## config.mk

```make
export PLATFORM = asap7
export DESIGN_NAME = i2c_master_byte_flat
export DESIGN_NICKNAME = d
export VERILOG_FILES = /design/src/rtl/i2c_pkg.sv /design/src/rtl/i2c_master_byte_if.sv /design/src/rtl/i2c_qtick_gen.sv /design/src/rtl/i2c_master_byte.sv /design/src/flat_wrapper.sv
export SDC_FILE = /design/constraint.sdc
export NUM_CORES = 1
export LEC_CHECK = 0
export ABC_AREA = 0
export BUFFER_PORTS_ARGS = -buffer_cell BUFx2_ASAP7_75t_R
export CORE_ASPECT_RATIO = 1.4
export CORE_UTILIZATION = 50
export CORNER = WC
export DETAILED_ROUTE_END_ITERATION = 8
export GPL_ROUTABILITY_DRIVEN = 0
export PLACE_DENSITY = 0.72
export SYNTH_ARGS = -nofsm -noshare
export SYNTH_HDL_FRONTEND = slang
export SYNTH_HIERARCHICAL = 1
export SYNTH_MINIMUM_KEEP_SIZE = 0
export SYNTH_SLANG_ARGS = --single-unit
```

## constraint.sdc

```tcl
# times in ps, capacitances in fF
create_clock -name clk -period 1190 [get_ports clk]
set_clock_uncertainty 10 [all_clocks]
set_input_delay 119 -clock clk [delete_from_list [all_inputs] [get_ports clk]]
set_output_delay 119 -clock clk [all_outputs]
set_load 3 [all_outputs]
```

## src/rtl/i2c_pkg.sv

```systemverilog
// Shared encodings for the single-byte I2C master: FSM states, quarter phases,
// slot counts and the SCL/SDA drive pattern per state and phase.
package i2c_pkg;

  typedef enum logic [2:0] {
    IDLE  = 3'd0,
    START = 3'd1,
    ADDR  = 3'd2,
    ACK1  = 3'd3,
    DATA  = 3'd4,
    ACK2  = 3'd5,
    STOP  = 3'd6,
    DONE  = 3'd7
  } i2c_state_e;

  localparam logic [1:0] Q0 = 2'd0;
  localparam logic [1:0] Q1 = 2'd1;
  localparam logic [1:0] Q2 = 2'd2;
  localparam logic [1:0] Q3 = 2'd3;

  localparam int unsigned SLOTS_FULL      = 20;
  localparam int unsigned SLOTS_ADDR_NACK = 11;

  // Returns {scl_low, sda_low}; bit_v is the data bit to present (1 = released).
  function automatic logic [1:0] bus_drive(input i2c_state_e st, input logic [1:0] ph,
                                           input logic bit_v);
    logic scl_low;
    logic sda_low;
    scl_low = 1'b0;
    sda_low = 1'b0;
    case (st)
      START: begin
        scl_low = (ph == Q3);
        sda_low = (ph >= Q2);
      end
      ADDR, DATA: begin
        scl_low = (ph <= Q1);
        sda_low = ~bit_v;
      end
      ACK1, ACK2: begin
        scl_low = (ph <= Q1);
        sda_low = 1'b0;
      end
      STOP: begin
        scl_low = (ph <= Q1);
        sda_low = (ph != Q3);
      end
      default: begin
        scl_low = 1'b0;
        sda_low = 1'b0;
      end
    endcase
    return {scl_low, sda_low};
  endfunction

endpackage

```

## src/rtl/i2c_master_byte_if.sv

```systemverilog
// Command/response handshake and open-drain pad signals of the I2C master.
// The master modport is the I2C block itself; slave is the requester/pad side.
interface i2c_master_byte_if;
  logic       cmd_valid;
  logic       cmd_ready;
  logic [6:0] cmd_addr;
  logic       cmd_rw;
  logic [7:0] cmd_wdata;
  logic       rsp_valid;
  logic [7:0] rsp_rdata;
  logic       rsp_nack;
  logic       busy;
  logic       scl_oe;
  logic       sda_oe;
  logic       scl_i;
  logic       sda_i;

  modport master (
    input  cmd_valid, cmd_addr, cmd_rw, cmd_wdata, scl_i, sda_i,
    output cmd_ready, rsp_valid, rsp_rdata, rsp_nack, busy, scl_oe, sda_oe
  );

  modport slave (
    output cmd_valid, cmd_addr, cmd_rw, cmd_wdata, scl_i, sda_i,
    input  cmd_ready, rsp_valid, rsp_rdata, rsp_nack, busy, scl_oe, sda_oe
  );
endinterface

```

## src/rtl/i2c_qtick_gen.sv

```systemverilog
// Quarter-period tick generator: counts QDIV clk per quarter and steps a 2-bit
// phase. clr_i restarts at Q0; hold_i freezes the count (clock stretching).
module i2c_qtick_gen
  import i2c_pkg::*;
#(
  parameter int unsigned QDIV = 4
) (
  input  logic       clk,
  input  logic       rst_n,
  input  logic       clr_i,
  input  logic       hold_i,
  output logic       qtick_o,
  output logic [1:0] phase_o,
  output logic [1:0] phase_d_o
);

  localparam int unsigned CW = (QDIV > 1) ? $clog2(QDIV) : 1;

  logic [CW-1:0] cnt_q, cnt_d;
  logic [1:0]    phase_q, phase_d;

  // Next count/phase; qtick fires on the last clk of each quarter.
  always_comb begin
    cnt_d   = cnt_q;
    phase_d = phase_q;
    qtick_o = 1'b0;
    if (clr_i) begin
      cnt_d   = '0;
      phase_d = Q0;
    end else if (hold_i) begin
      cnt_d   = cnt_q;
    end else if (cnt_q == CW'(QDIV - 1)) begin
      cnt_d   = '0;
      phase_d = phase_q + 2'd1;
      qtick_o = 1'b1;
    end else begin
      cnt_d   = cnt_q + CW'(1);
    end
  end

  // Counter and phase registers.
  always_ff @(posedge clk or negedge rst_n) begin
    if (!rst_n) begin
      cnt_q   <= '0;
      phase_q <= Q0;
    end else begin
      cnt_q   <= cnt_d;
      phase_q <= phase_d;
    end
  end

  assign phase_o   = phase_q;
  assign phase_d_o = phase_d;

endmodule

```

## src/rtl/i2c_master_byte.sv

```systemverilog
// Single-byte I2C master: START, address+R/W, ACK, one data byte, ACK/NACK, STOP.
// Define I2C_MASTER_STRETCH_EN to let a slave stretch SCL during Q2.
module i2c_master_byte
  import i2c_pkg::*;
#(
  parameter int unsigned QDIV = 4
) (
  input  logic               clk,
  input  logic               rst_n,
  i2c_master_byte_if.master  bus
);

  i2c_state_e state_q, state_d;
  logic [7:0] sh_q, sh_d, wdata_q, wdata_d, rd_q, rd_d;
  logic [7:0] rsp_rdata_q, rsp_rdata_d;
  logic [2:0] bit_q, bit_d;
  logic       rw_q, rw_d, nack_q, nack_d;
  logic       cmd_ready_q, cmd_ready_d, busy_q, busy_d;
  logic       rsp_valid_q, rsp_valid_d, rsp_nack_q, rsp_nack_d;
  logic       scl_oe_q, scl_oe_d, sda_oe_q, sda_oe_d;
  logic       accept, qtick, hold, slot_end, sample, tx_bit;
  logic [1:0] phase, phase_nx;

  assign accept   = bus.cmd_valid && cmd_ready_q;
  assign slot_end = qtick && (phase == Q3);
  assign sample   = qtick && (phase == Q2);

`ifdef I2C_MASTER_STRETCH_EN
  assign hold = busy_q && (phase == Q2) && !bus.scl_i;
`else
  assign hold = 1'b0;
`endif

  i2c_qtick_gen #(.QDIV(QDIV)) u_qtick (
    .clk       (clk),
    .rst_n     (rst_n),
    .clr_i     (accept),
    .hold_i    (hold),
    .qtick_o   (qtick),
    .phase_o   (phase),
    .phase_d_o (phase_nx)
  );

  // Transaction sequencing, shifting, sampling and response capture.
  always_comb begin
    state_d     = state_q;
    sh_d        = sh_q;
    wdata_d     = wdata_q;
    rd_d        = rd_q;
    bit_d       = bit_q;
    rw_d        = rw_q;
    nack_d      = nack_q;
    cmd_ready_d = cmd_ready_q;
    busy_d      = busy_q;
    rsp_valid_d = 1'b0;
    rsp_rdata_d = rsp_rdata_q;
    rsp_nack_d  = rsp_nack_q;
    case (state_q)
      IDLE: begin
        if (accept) begin
          state_d     = START;
          sh_d        = {bus.cmd_addr, bus.cmd_rw};
          wdata_d     = bus.cmd_wdata;
          rw_d        = bus.cmd_rw;
          rd_d        = 8'h00;
          nack_d      = 1'b0;
          bit_d       = 3'd0;
          cmd_ready_d = 1'b0;
          busy_d      = 1'b1;
        end else begin
          state_d = IDLE;
        end
      end
      START: begin
        if (slot_end) state_d = ADDR;
        else          state_d = START;
      end
      ADDR, DATA: begin
        if (sample && rw_q && (state_q == DATA)) rd_d = {rd_q[6:0], bus.sda_i};
        else                                     rd_d = rd_q;
        if (slot_end) begin
          sh_d = {sh_q[6:0], 1'b0};
          if (bit_q == 3'd7) begin
            bit_d   = 3'd0;
            state_d = (state_q == ADDR) ? ACK1 : ACK2;
          end else begin
            bit_d   = bit_q + 3'd1;
          end
        end else begin
          sh_d = sh_q;
        end
      end
      ACK1: begin
        if (sample && bus.sda_i) nack_d = 1'b1;
        else                     nack_d = nack_q;
        // nack_q was already updated at the Q2 sample, well before slot end.
        if (slot_end) begin
          sh_d    = wdata_q;
          state_d = nack_q ? STOP : DATA;
        end else begin
          state_d = ACK1;
        end
      end
      ACK2: begin
        if (sample && !rw_q && bus.sda_i) nack_d = 1'b1;
        else                              nack_d = nack_q;
        if (slot_end) state_d = STOP;
        else          state_d = ACK2;
      end
      STOP: begin
        if (slot_end) state_d = DONE;
        else          state_d = STOP;
      end
      DONE: begin
        state_d     = IDLE;
        rsp_valid_d = 1'b1;
        rsp_rdata_d = rd_q;
        rsp_nack_d  = nack_q;
        cmd_ready_d = 1'b1;
        busy_d      = 1'b0;
      end
      default: begin
        state_d = IDLE;
      end
    endcase
  end

  // Pad drive is computed from next state/phase so the lines move with the phase.
  always_comb begin
    tx_bit = ((state_d == DATA) && rw_d) ? 1'b1 : sh_d[7];
    {scl_oe_d, sda_oe_d} = bus_drive(state_d, phase_nx, tx_bit);
  end

  // State and registered outputs; reset releases both lines immediately.
  always_ff @(posedge clk or negedge rst_n) begin
    if (!rst_n) begin
      state_q     <= IDLE;
      sh_q        <= 8'h00;
      wdata_q     <= 8'h00;
      rd_q        <= 8'h00;
      bit_q       <= 3'd0;
      rw_q        <= 1'b0;
      nack_q      <= 1'b0;
      cmd_ready_q <= 1'b1;
      busy_q      <= 1'b0;
      rsp_valid_q <= 1'b0;
      rsp_rdata_q <= 8'h00;
      rsp_nack_q  <= 1'b0;
      scl_oe_q    <= 1'b0;
      sda_oe_q    <= 1'b0;
    end else begin
      state_q     <= state_d;
      sh_q        <= sh_d;
      wdata_q     <= wdata_d;
      rd_q        <= rd_d;
      bit_q       <= bit_d;
      rw_q        <= rw_d;
      nack_q      <= nack_d;
      cmd_ready_q <= cmd_ready_d;
      busy_q      <= busy_d;
      rsp_valid_q <= rsp_valid_d;
      rsp_rdata_q <= rsp_rdata_d;
      rsp_nack_q  <= rsp_nack_d;
      scl_oe_q    <= scl_oe_d;
      sda_oe_q    <= sda_oe_d;
    end
  end

  assign bus.cmd_ready = cmd_ready_q;
  assign bus.busy      = busy_q;
  assign bus.rsp_valid = rsp_valid_q;
  assign bus.rsp_rdata = rsp_rdata_q;
  assign bus.rsp_nack  = rsp_nack_q;
  assign bus.scl_oe    = scl_oe_q;
  assign bus.sda_oe    = sda_oe_q;

endmodule

```

## src/flat_wrapper.sv

```systemverilog
// flat-port wrapper written by rule: the top's interface ports become plain ports
module i2c_master_byte_flat import i2c_pkg::*;
#(
  parameter int unsigned QDIV = 4
)
  (clk, rst_n, bus_cmd_valid, bus_cmd_addr, bus_cmd_rw, bus_cmd_wdata, bus_scl_i, bus_sda_i, bus_cmd_ready, bus_rsp_valid, bus_rsp_rdata, bus_rsp_nack, bus_busy, bus_scl_oe, bus_sda_oe);
  i2c_master_byte_if bus_i ();
  input  logic clk;
  input  logic rst_n;
  input wire logic [$bits(bus_i.cmd_valid)-1:0] bus_cmd_valid;
  input wire logic [$bits(bus_i.cmd_addr)-1:0] bus_cmd_addr;
  input wire logic [$bits(bus_i.cmd_rw)-1:0] bus_cmd_rw;
  input wire logic [$bits(bus_i.cmd_wdata)-1:0] bus_cmd_wdata;
  input wire logic [$bits(bus_i.scl_i)-1:0] bus_scl_i;
  input wire logic [$bits(bus_i.sda_i)-1:0] bus_sda_i;
  output wire logic [$bits(bus_i.cmd_ready)-1:0] bus_cmd_ready;
  output wire logic [$bits(bus_i.rsp_valid)-1:0] bus_rsp_valid;
  output wire logic [$bits(bus_i.rsp_rdata)-1:0] bus_rsp_rdata;
  output wire logic [$bits(bus_i.rsp_nack)-1:0] bus_rsp_nack;
  output wire logic [$bits(bus_i.busy)-1:0] bus_busy;
  output wire logic [$bits(bus_i.scl_oe)-1:0] bus_scl_oe;
  output wire logic [$bits(bus_i.sda_oe)-1:0] bus_sda_oe;
  assign bus_i.cmd_valid = bus_cmd_valid;
  assign bus_i.cmd_addr = bus_cmd_addr;
  assign bus_i.cmd_rw = bus_cmd_rw;
  assign bus_i.cmd_wdata = bus_cmd_wdata;
  assign bus_i.scl_i = bus_scl_i;
  assign bus_i.sda_i = bus_sda_i;
  assign bus_cmd_ready = bus_i.cmd_ready;
  assign bus_rsp_valid = bus_i.rsp_valid;
  assign bus_rsp_rdata = bus_i.rsp_rdata;
  assign bus_rsp_nack = bus_i.rsp_nack;
  assign bus_busy = bus_i.busy;
  assign bus_scl_oe = bus_i.scl_oe;
  assign bus_sda_oe = bus_i.sda_oe;
  i2c_master_byte #(.QDIV(QDIV)) u_core (.clk(clk), .rst_n(rst_n), .bus(bus_i));
endmodule
```

==> Word level (Yosys, flattened, before mapping) <==
Index checks and enable logic that the tools add are counted.
{ "totals": {"output_inout_bits": 14, "ff_bits": 50, "elab_cells": 112, "inputBits": 21} }
{ "classes": {"n_bitwise": 1, "n_reduce_logical": 24, "eq_ne": 25, "n_lt_le_gt_ge": 2, "add_sub_neg": 3, "muxes": 40} }
{ "op_table": {"columns": ["cell", "count"], "rows": [
  ["two-way mux 8 bit", 5],
  ["equality test 3 bit (second input constant)", 8],
  ["one-hot mux 8 bit (3 select lines)", 1],
  ["two-way mux 3 bit", 7],
  ["one-hot mux 3 bit (7 select lines)", 1],
  ["one-hot mux 8 bit (2 select lines)", 1],
  ["two-way mux 2 bit", 7],
  ["equality test 3 x 2 -> 1 bit (second input constant)", 4],
  ["two-way mux 1 bit", 12],
  ["!= test 2 x 1 -> 1 bit (second input constant)", 6],
  ["logical AND 1 bit", 9],
  ["equality test 2 bit (second input constant)", 4],
  ["AND reduction 4 bit", 2],
  ["equality test 3 x 1 -> 1 bit (second input constant)", 2],
  ["one-hot mux 1 bit (2 select lines)", 3],
  ["one-hot mux 1 bit (3 select lines)", 2],
  ["one-hot mux 3 bit (2 select lines)", 1],
  ["AND reduction 3 bit", 2],
  ["nonzero test 3 bit", 2],
  ["OR reduction 5 bit", 1],
  ["adder 2 x 1 -> 2 bit (second input constant)", 2],
  ["AND reduction 2 bit", 2],
  ["nonzero test 2 bit", 2],
  ["OR reduction 2 bit", 2],
  ["7 further kinds", 7]
]} }

==> Logic depth before layout (Yosys ltp) <==
Gate-level depths: netlist of run 1.
{ "depth": {"depth_word": 11, "depth_mapped": 13, "ltp_nobuf": 10} }

==> Hierarchy <==
Netlist of run 1, hierarchy kept.
{ "by_module_without_submodules": {"columns": ["mod", "cells_per_inst", "instances", "seq_area_each_um2", "area_per_inst_um2"], "rows": [
  ["i2c_master_byte", 241, 1, 17.438, 36.231],
  ["i2c_qtick_gen", 19, 1, 1.516, 2.945]
]} }

==> Worst setup path after synthesis of run 1 <==
Ideal clock, no wire load.
{ "synth_path": {"kind": "reg-to-reg", "start": "register u_core.cmd_ready_q (netlist: u_core/bus.cmd_ready)", "end": "register u_core.sda_oe_q (netlist: u_core/bus.sda_oe)", "stages_incl_launch_ff": 12, "setup_slack_ps": 636.4, "required_time_ps": 1147.0, "path_buffers": 2, "setup_ps": 33.0, "t_arrival_ps": 510.7, "period_less_slack_ps": 553.6, "path_cell_list": "DFFASRHQNx1 -> INVx1 -> NAND2x1 -> INVx1 -> NOR2x1 -> AND3x1 -> BUFx6f -> AND3x1 -> OA31x2 -> AO31x2 -> AO32x1 -> BUFx3"} }
{ "synth_via": {"elab_chain_cells": 10, "elab_cells_between_ends": 28, "classes_between": "order compare: 1; eq/ne: 5; mux: 17; bitwise: 1; reduce/logical: 4"} }
{ "synth_rtl": {"columns": ["element", "line_no", "text"], "rows": [
  ["start: declaration", "i2c_master_byte.sv:18", "logic cmd_ready_q, cmd_ready_d, busy_q, busy_d;"],
  ["start signal: assignment", "i2c_master_byte.sv:159", "cmd_ready_q <= cmd_ready_d;"],
  ["logical AND 1 bit *", "i2c_master_byte.sv:24", "assign accept = bus.cmd_valid && cmd_ready_q;"],
  ["net u_core.accept", "i2c_master_byte.sv:21", "logic accept, qtick, hold, slot_end, sample, tx_bit;"],
  ["two-way mux 1 bit *", "i2c_qtick_gen.sv:27", "if (clr_i) begin"],
  ["net u_core.qtick", "i2c_master_byte.sv:21", null],
  ["logical AND 1 bit *", "i2c_master_byte.sv:25", "assign slot_end = qtick && (phase == Q3);"],
  ["two-way mux 1 bit, or another cell as far along", "i2c_master_byte.sv:111", "if (slot_end) state_d = DONE;"],
  ["one-hot mux 3 bit (7 select lines)", "i2c_master_byte.sv:58", "case (state_q)"],
  ["equality test 3 bit", "i2c_pkg.sv:31, i2c_master_byte.sv:130", null],
  ["logical AND 1 bit", "i2c_master_byte.sv:130", "tx_bit = ((state_d == DATA) && rw_d) ? 1'b1 : sh_d[7];"],
  ["two-way mux 1 bit", "i2c_master_byte.sv:130", null],
  ["inverter 1 bit", "i2c_pkg.sv:38", "sda_low = ~bit_v;"],
  ["one-hot mux 1 bit (3 select lines) *", "i2c_pkg.sv:31", "case (st)"],
  ["net u_core.sda_oe_d", "i2c_master_byte.sv:20", "logic scl_oe_q, scl_oe_d, sda_oe_q, sda_oe_d;"],
  ["end signal: assignment", "i2c_master_byte.sv:165", "sda_oe_q <= sda_oe_d;"],
  ["end: declaration", "i2c_master_byte.sv:20", null]
]} }
Mark *: on every way through the listed nets, which the timed path passes. The rest lies on a longest branch. The select of a mux whose other input is x is not followed.
A chain may end at the register's enable or synchronous reset.

==> Final worst setup path of run 1 <==
{ "layout_path": {"start": "register u_core.cmd_ready_q (netlist: u_core/bus.cmd_ready)", "end": "register u_core.sh_q[1]"} }
{ "layout_via": {"elab_chain_cells": 5, "elab_cells_between_ends": 7, "classes_between": "eq/ne: 3; mux: 1; reduce/logical: 3"} }
{ "layout_rtl": {"columns": ["element", "line_no", "text"], "rows": [
  ["logical AND 1 bit *", "i2c_master_byte.sv:24", null],
  ["net u_core.accept", "i2c_master_byte.sv:21", null],
  ["two-way mux 1 bit *", "i2c_qtick_gen.sv:27", null],
  ["net u_core.qtick", "i2c_master_byte.sv:21", null],
  ["logical AND 1 bit *", "i2c_master_byte.sv:25", null],
  ["!= test 2 x 1 -> 1 bit (no line)", null, null],
  ["AND reduction 4 bit (no line) *", null, null],
  ["end signal: assignment", "i2c_master_byte.sv:138", "sh_q <= 8'h00;"],
  ["end signal: assignment", "i2c_master_byte.sv:153", "sh_q <= sh_d;"],
  ["end: declaration", "i2c_master_byte.sv:14", "logic [7:0] sh_q, sh_d, wdata_q, wdata_d, rd_q, rd_d;"]
]} }
Mark *: on every way through the listed nets, which the timed path passes. The rest lies on a longest branch.

==> results.ini, run 1 <==
[layout]
final_core_util_pct = 59.46
regArea_um2 = 18.95
layout.cells.non_filler = 417
fin_nets = 361
antenna_cells = 0
drive_gt1_share_pct = 28.15
multi_input_area_um2 = 16.90
layout_common_cells = 50 x DFFASRHQNx1, 50 x TIEHIx1, 40 x BUFx2
nFillCells = 400
area_growth_pct = 16.04
final_cell_area_um2 = 45.46

[yosys]
synth-compound-area-share_pct = 21.32
yosysWarningCount = 34
ys_ff_latch = 50
synth_comb_area_leader = compound AO/OA/AOI/OAI gates
syn_avg_cell_area_um2 = 0.1507
synth_area_um2 = 39.18
ys.flop_type = DFFASRHQNx1
synth-async-reset-ratio_pct = 100.0
synth_fa_ha_area_share_pct = 0.3349
synth.distinct_cells = 37
seq_area_frac_synth_pct = 48.38
synth_xor_area_share_pct = 1.265
syn_inst = 260
synth-simple-area-share_pct = 20.21

[drt]
dr.pass1.iters = 2
routed_wl_um = 644
wl_m3_um = 337
wl_m4_um = 45
drtIter0Drc = 59
drc = 0
wl_per_cell_um = 1.544
vias = 2544
ant_nets = 0
wl_m2_um = 236
viasPerCell = 6.101

[power]
p_total_mw = 0.1595
power_density_nw_per_um2 = 3510
p_leak_nw = 400.1
irDropWorstVdd_mv = 0.8758

[global_route]
grt_max_degree = 27
grt_remaining_overflow = 0
grt_first_pass_wirelength_mm = 1.072
grtUsageTotal_pct = 7.105
grt_pass1_vias = 2427

[timing]
fin_setup_tns_ps = 0
worst_slew_pin_slew_ps = 220.7
drv_slew = 0
timing.final.crit_share_pct = 50.30
rsz0062_at_grt = no
hold_slack_ps = 32.60
fmax_mhz = 1671
worst_slack_ps = 591.4
fin_crit_ps = 598.6
hold_viol = 0
slew-limit-headroom_pct = 31.05
setup_viol = 0

[placed_design]
dp.cells = 409
io_buffer_count = 33
post-place-ws_ps = 587.1
placed_area_um2 = 44.63
place_hpwl_um = 487.5

[floorplanning]
core_area_um2 = 76.46
dieArea_um2 = 118.3
die_y_um = 12.47
io_pins = 35
core.rowCount = 38
initial_core_util_pct = 51.24
chipWidth_um = 9.481

[clock_tree]
path_clk_slew_ps = 71
clkLatencyLatePin_ps = 88
root_buffer = BUFx2
cts_setup_buffers = 0
cts_tree = built
holdBufCountCts = 0
clockBufferDepth = 2
htree_levels = 2
clock_sinks = 50
cts_buffers = 5
ctsResizeCount = 0

[job]
maxCapViolCount = 0

[setup_path]
worstPathArrival_ps = 645
critPathBufInv = 2
worstPathRequired_ps = 1236
worst-setup-path-type = flop to flop
rr_startpoint = u_core/bus.cmd_ready
critPathSlowestCell = AND3x1
cp_cell_sequence = INVx1 > NAND2x1 > INVx1 > NOR2x1 > AND3x1 > AND3x1 > AOI22x1 > OA211x2 > AOI21x1
path_max_fanout = 8
worstSetupEndpointType = flop
startpoint = u_core/bus.cmd_ready
start_kind = flop
crit_family = simple AND/OR/NAND/NOR gates
max_stage_delay_ps = 110

[status]
status = complete, no violations

[min_path]
min_path_type = input port to async pin

[metal layers]
layer  share of wire (%)  global-route usage (%)
M5                   3.9                   2.235
M6                     0                       0
M4                   7.0                   2.211
M2                    37                   14.67
M3                    52                   15.53
M7                     0                       0
[cells by family after synthesis]
kind of cell / count (synthesis)
AO/OA/AOI/OAI: 72
XOR/XNOR: 3
adder cells (fa/ha/maj): 1
buffers and inverters: 50
flip-flops: 50
other: 3
AND/OR/NAND/NOR: 81
[cell usage after synthesis (4+ instances only)]
| cell type | number | area share [%] |
|---|---|---|
| OA21x2 | 13 | 3.4 |
| BUFx3 | 5 | 1.1 |
| AND2x2 | 11 | 2.5 |
| BUFx6f | 6 | 2.2 |
| OAI21x1 | 10 | 3.0 |
| DFFASRHQNx1 | 50 | 48 |
| OR4x1 | 6 | 1.6 |
| OA211x2 | 8 | 2.4 |
| OR3x1 | 13 | 2.9 |
| OR2x2 | 4 | 0.89 |
| INVx1 | 35 | 3.9 |
| AOI22x1 | 6 | 2.2 |
| NAND2x1 | 20 | 4.5 |
| AO21x1 | 16 | 3.6 |
| NOR2x1 | 7 | 1.6 |
| AND3x1 | 9 | 2.0 |
| AOI21x1 | 9 | 2.7 |
[registers in the layout, indices dropped and copies added (netlist names), 2 cells and up]
name                    cells
u_core/rd_q                 8
u_core/bit_q                3
u_core/u_qtick/phase_o      2
u_core/u_qtick/cnt_q        2
u_core/bus.rsp_rdata        8
u_core/sh_q                 8
u_core/state_q              3
u_core/wdata_q              8
[report_power, final]
group	internal [mW]	switching [mW]
sequential	0.0606	0.0149
clock	0.00875	0.0123
combinational	0.0300	0.0326
total	0.0993	0.0598
[layout make-up]
| cell class | count | share of cell area (%) |
|---|---|---|
| clock buffer | 7 | 1.636 |
| clock inverter | 1 | 0.1924 |
| inverter | 37 | 3.624 |
| multi-input combinational | 157 | 37.17 |
| sequential | 50 | 41.69 |
| tap | 76 | 4.875 |
| tie | 54 | 5.196 |
| timing repair buffer | 35 | 5.613 |
[final timing paths]
kind,slack [ps],to,depth (start not counted)
worst max-delay path,591,u_core/sh_q[1],9
worst min-delay path,33,u_core/bus.rsp_rdata[2],1
worst max register to register,591,u_core/sh_q[1],9
worst min register to register,70,u_core/sh_q[3],1
max in group asynchronous,909,u_core/bus.cmd_ready,2
min in group clk,39,u_core/wdata_q[7],2
(Power assumes the default switching activity.)
==> run 2: changes to the inputs <==
--- a/config.mk
+++ b/config.mk
@@ -5,14 +5,14 @@
 export SDC_FILE = /design/constraint.sdc
 export NUM_CORES = 1
 export LEC_CHECK = 0
-export ABC_AREA = 0
+export ABC_AREA = 1
 export BUFFER_PORTS_ARGS = -buffer_cell BUFx2_ASAP7_75t_R
 export CORE_ASPECT_RATIO = 1.4
 export CORE_UTILIZATION = 50
 export CORNER = WC
 export DETAILED_ROUTE_END_ITERATION = 8
 export GPL_ROUTABILITY_DRIVEN = 0
-export PLACE_DENSITY = 0.72
+export PLACE_DENSITY = 0.71
 export SYNTH_ARGS = -nofsm -noshare
 export SYNTH_HDL_FRONTEND = slang
 export SYNTH_HIERARCHICAL = 1
==> constraint.sdc (replaced) <==
# times in ps, capacitances in fF
create_clock -name clk -period 600 [get_ports clk]
set_clock_uncertainty 10 [all_clocks]
set_input_delay 60 -clock clk [delete_from_list [all_inputs] [get_ports clk]]
set_output_delay 60 -clock clk [all_outputs]
set_load 3 [all_outputs]
==> run 2 against run 1 <==
  * Critical path depth grew 3
  * Sequential power increased by 13%
  * Final cell count up 11%
  * Register-to-register slack got worse by 540 ps
  * Power is 53% higher
  * Synthesized cell count is 6.2% higher
  * Combinational power is 96% higher
  * Final area up 7.7%
  * Hold slack got worse by 25 ps
  * Global-route usage increased by 0.33 points
  * Via count grew 6.6%
  * Routed wire length is 6.5% higher
  * Critical endpoint is now u_core/bus.sda_oe
  * Largest cell class unchanged
==> results.ini, run 2 <==
[layout]
final_cell_area_um2 = 48.97
drive_gt1_share_pct = 25.13
multi_input_area_um2 = 18.17
nFillCells = 453
layout_common_cells = 66 x BUFx2, 50 x DFFASRHQNx1, 50 x TIEHIx1
regArea_um2 = 18.95
final_common_cell = BUFx2
area_growth_pct = 19.79
antenna_cells = 0
fin_nets = 406
final_core_util_pct = 61.08
layout.cells.non_filler = 464

[floorplanning]
io_pins = 35
chipWidth_um = 9.642
initial_core_util_pct = 50.99
die_y_um = 12.70
dieArea_um2 = 122.4
core.rowCount = 39
core_area_um2 = 80.18

[power]
power_frac_seq_pct = 35.0
p_int_mw = 0.1249
comb_power_share_pct = 50.5
switching_share_pct = 48.65
irDropWorstVdd_mv = 1.356
power_density_nw_per_um2 = 4985
p_sw_mw = 0.1188
p_total_mw = 0.2441
clock_power_share_pct = 14.4
p_leak_nw = 471.1

[yosys]
synth-async-reset-ratio_pct = 100.0
ys.flop_type = DFFASRHQNx1
seq_area_frac_synth_pct = 46.36
yosys.area.top_type = DFFASRHQNx1
yosysWarningCount = 34
syn_inst = 276
ys_top_cells_by_count = 50 x DFFASRHQNx1, 38 x INVx1, 31 x AO21x1, 23 x NOR2x1
synth_area_um2 = 40.88
synth.distinct_cells = 27
yosysMostFrequentCell = DFFASRHQNx1
synth_area_leaders = DFFASRHQNx1 46%, AO21x1 6.6%, NAND3x1 5.9%
syn_avg_cell_area_um2 = 0.1481
ys_ff_latch = 50
synth_top_area_share_pct = 46.36

[global_route]
grt_pass1_vias = 2655
top_usage_layer = M3
grt_remaining_overflow = 0
grtUsageTotal_pct = 7.439
m4_usage_pct = 2.373
use_m3_pct = 16.32
grt_util_m2_pct = 15.20
grt_first_pass_wirelength_mm = 1.167
grt_max_degree = 31

[timing]
fmax_mhz = 1819
hold_slack_ps = 7.495
slew-limit-headroom_pct = 39.47
fin_setup_tns_ps = 0
setup_viol = 0
worst_slack_ps = 50.15
rsz0062_at_grt = no
drv_slew = 0
timing.final.crit_share_pct = 91.64
worst_slew_pin_slew_ps = 193.7
hold_viol = 0
fin_crit_ps = 549.8

[clock_tree]
clock_sinks = 50
cts_buffers = 5
clockBufferDepth = 2
cts_setup_buffers = 0
ctsResizeCount = 0
cts_tree = built
holdBufCountCts = 21
path_clk_slew_ps = 75
root_buffer = BUFx2
clkLatencyLatePin_ps = 91
htree_levels = 2

[setup_path]
critPathBufInv = 2
worstPathArrival_ps = 603
path_max_fanout = 8
max_stage_delay_ps = 102
cp_cell_sequence = INVx2 > AND2x2 > INVx1 > AND3x1 > NAND2x1 > NOR2x1 > NAND2x2 > NAND2x2 > AOI21x1 > NOR2x1 > AOI21x1 > OAI21x1
critPathSlowestCell = DFFASRHQNx1
worstSetupEndpointType = flop
worst-setup-path-type = flop to flop
crit_family = simple AND/OR/NAND/NOR gates
worstPathRequired_ps = 653
start_kind = flop

[drt]
wl_per_cell_um = 1.478
vias = 2712
dr.pass1.iters = 4
wl_m3_um = 378
wl_m4_um = 52
viasPerCell = 5.845
drtIter0Drc = 64
routed_wl_um = 686
wl_m2_um = 240
drc = 0
ant_nets = 0

[job]
maxCapViolCount = 0

[placed_design]
post-place-ws_ps = 61.01
io_buffer_count = 33
dp.cells = 432
placed_area_um2 = 46.61
place_hpwl_um = 509.4

[status]
status = complete, no violations

[min_path]
min_path_type = input port to flop

run 2: logic make-up after synthesis:
logic type,synth area share (%)
and+or+nand+nor,25.86
AOI/OAI and AO/OA,18.58
buffers and inverters,8.880
other,0.3210
DFF,46.36
run 2: worst min-delay path, stage by stage:
cell and delay (ps):
BUFx2 23, BUFx2 28, AOI22x1 16, NAND3x1 16
run 2: final timing paths:
path | startpoint | slack [ps] | depth (start not counted) | end
worst max-delay path | u_core/bus.cmd_ready | 50 | 12 | u_core/bus.sda_oe
min in group asynchronous | rst_n | 23 | 5 | u_core/bus.cmd_ready
max in group asynchronous | rst_n | 442 | 5 | u_core/wdata_q[1]
worst min-delay path | bus_cmd_addr[5] | 7 | 4 | u_core/sh_q[6]
worst min register to register | u_core/rd_q[7] | 72 | 1 | u_core/rd_q[7]
worst max register to register | u_core/bus.cmd_ready | 50 | 12 | u_core/bus.sda_oe
run 2: routing by layer:
layer  vias up  part of all wire [%]
M1        1060                     -
M2        1513                    35
M3         117                    55
M4          22                   7.6
M5           0                   2.3
M6           0                     0
M7           -                     0
run 2: power groups by stage:
| stage | registers, mW | clock network (mW) | logic (mW) |
|---|---|---|---|
| after floorplan | 0.0859 | 0 | 0.115 |
| after global placement | 0.0871 | 0 | 0.120 |
| after detailed placement | 0.0875 | 0 | 0.121 |
| after CTS | 0.0856 | 0.0359 | 0.124 |
| after global routing | 0.0866 | 0.0378 | 0.130 |
| final | 0.0856 | 0.0352 | 0.123 |
run 2: layout make-up:
cell class                 count  area share, %
tap                           78          4.644
timing repair buffer          61          9.080
sequential                    50          38.70
clock buffer                   5         0.7443
tie                           53          4.734
clock inverter                 3         0.5061
inverter                      45          4.495
multi-input combinational    169          37.09
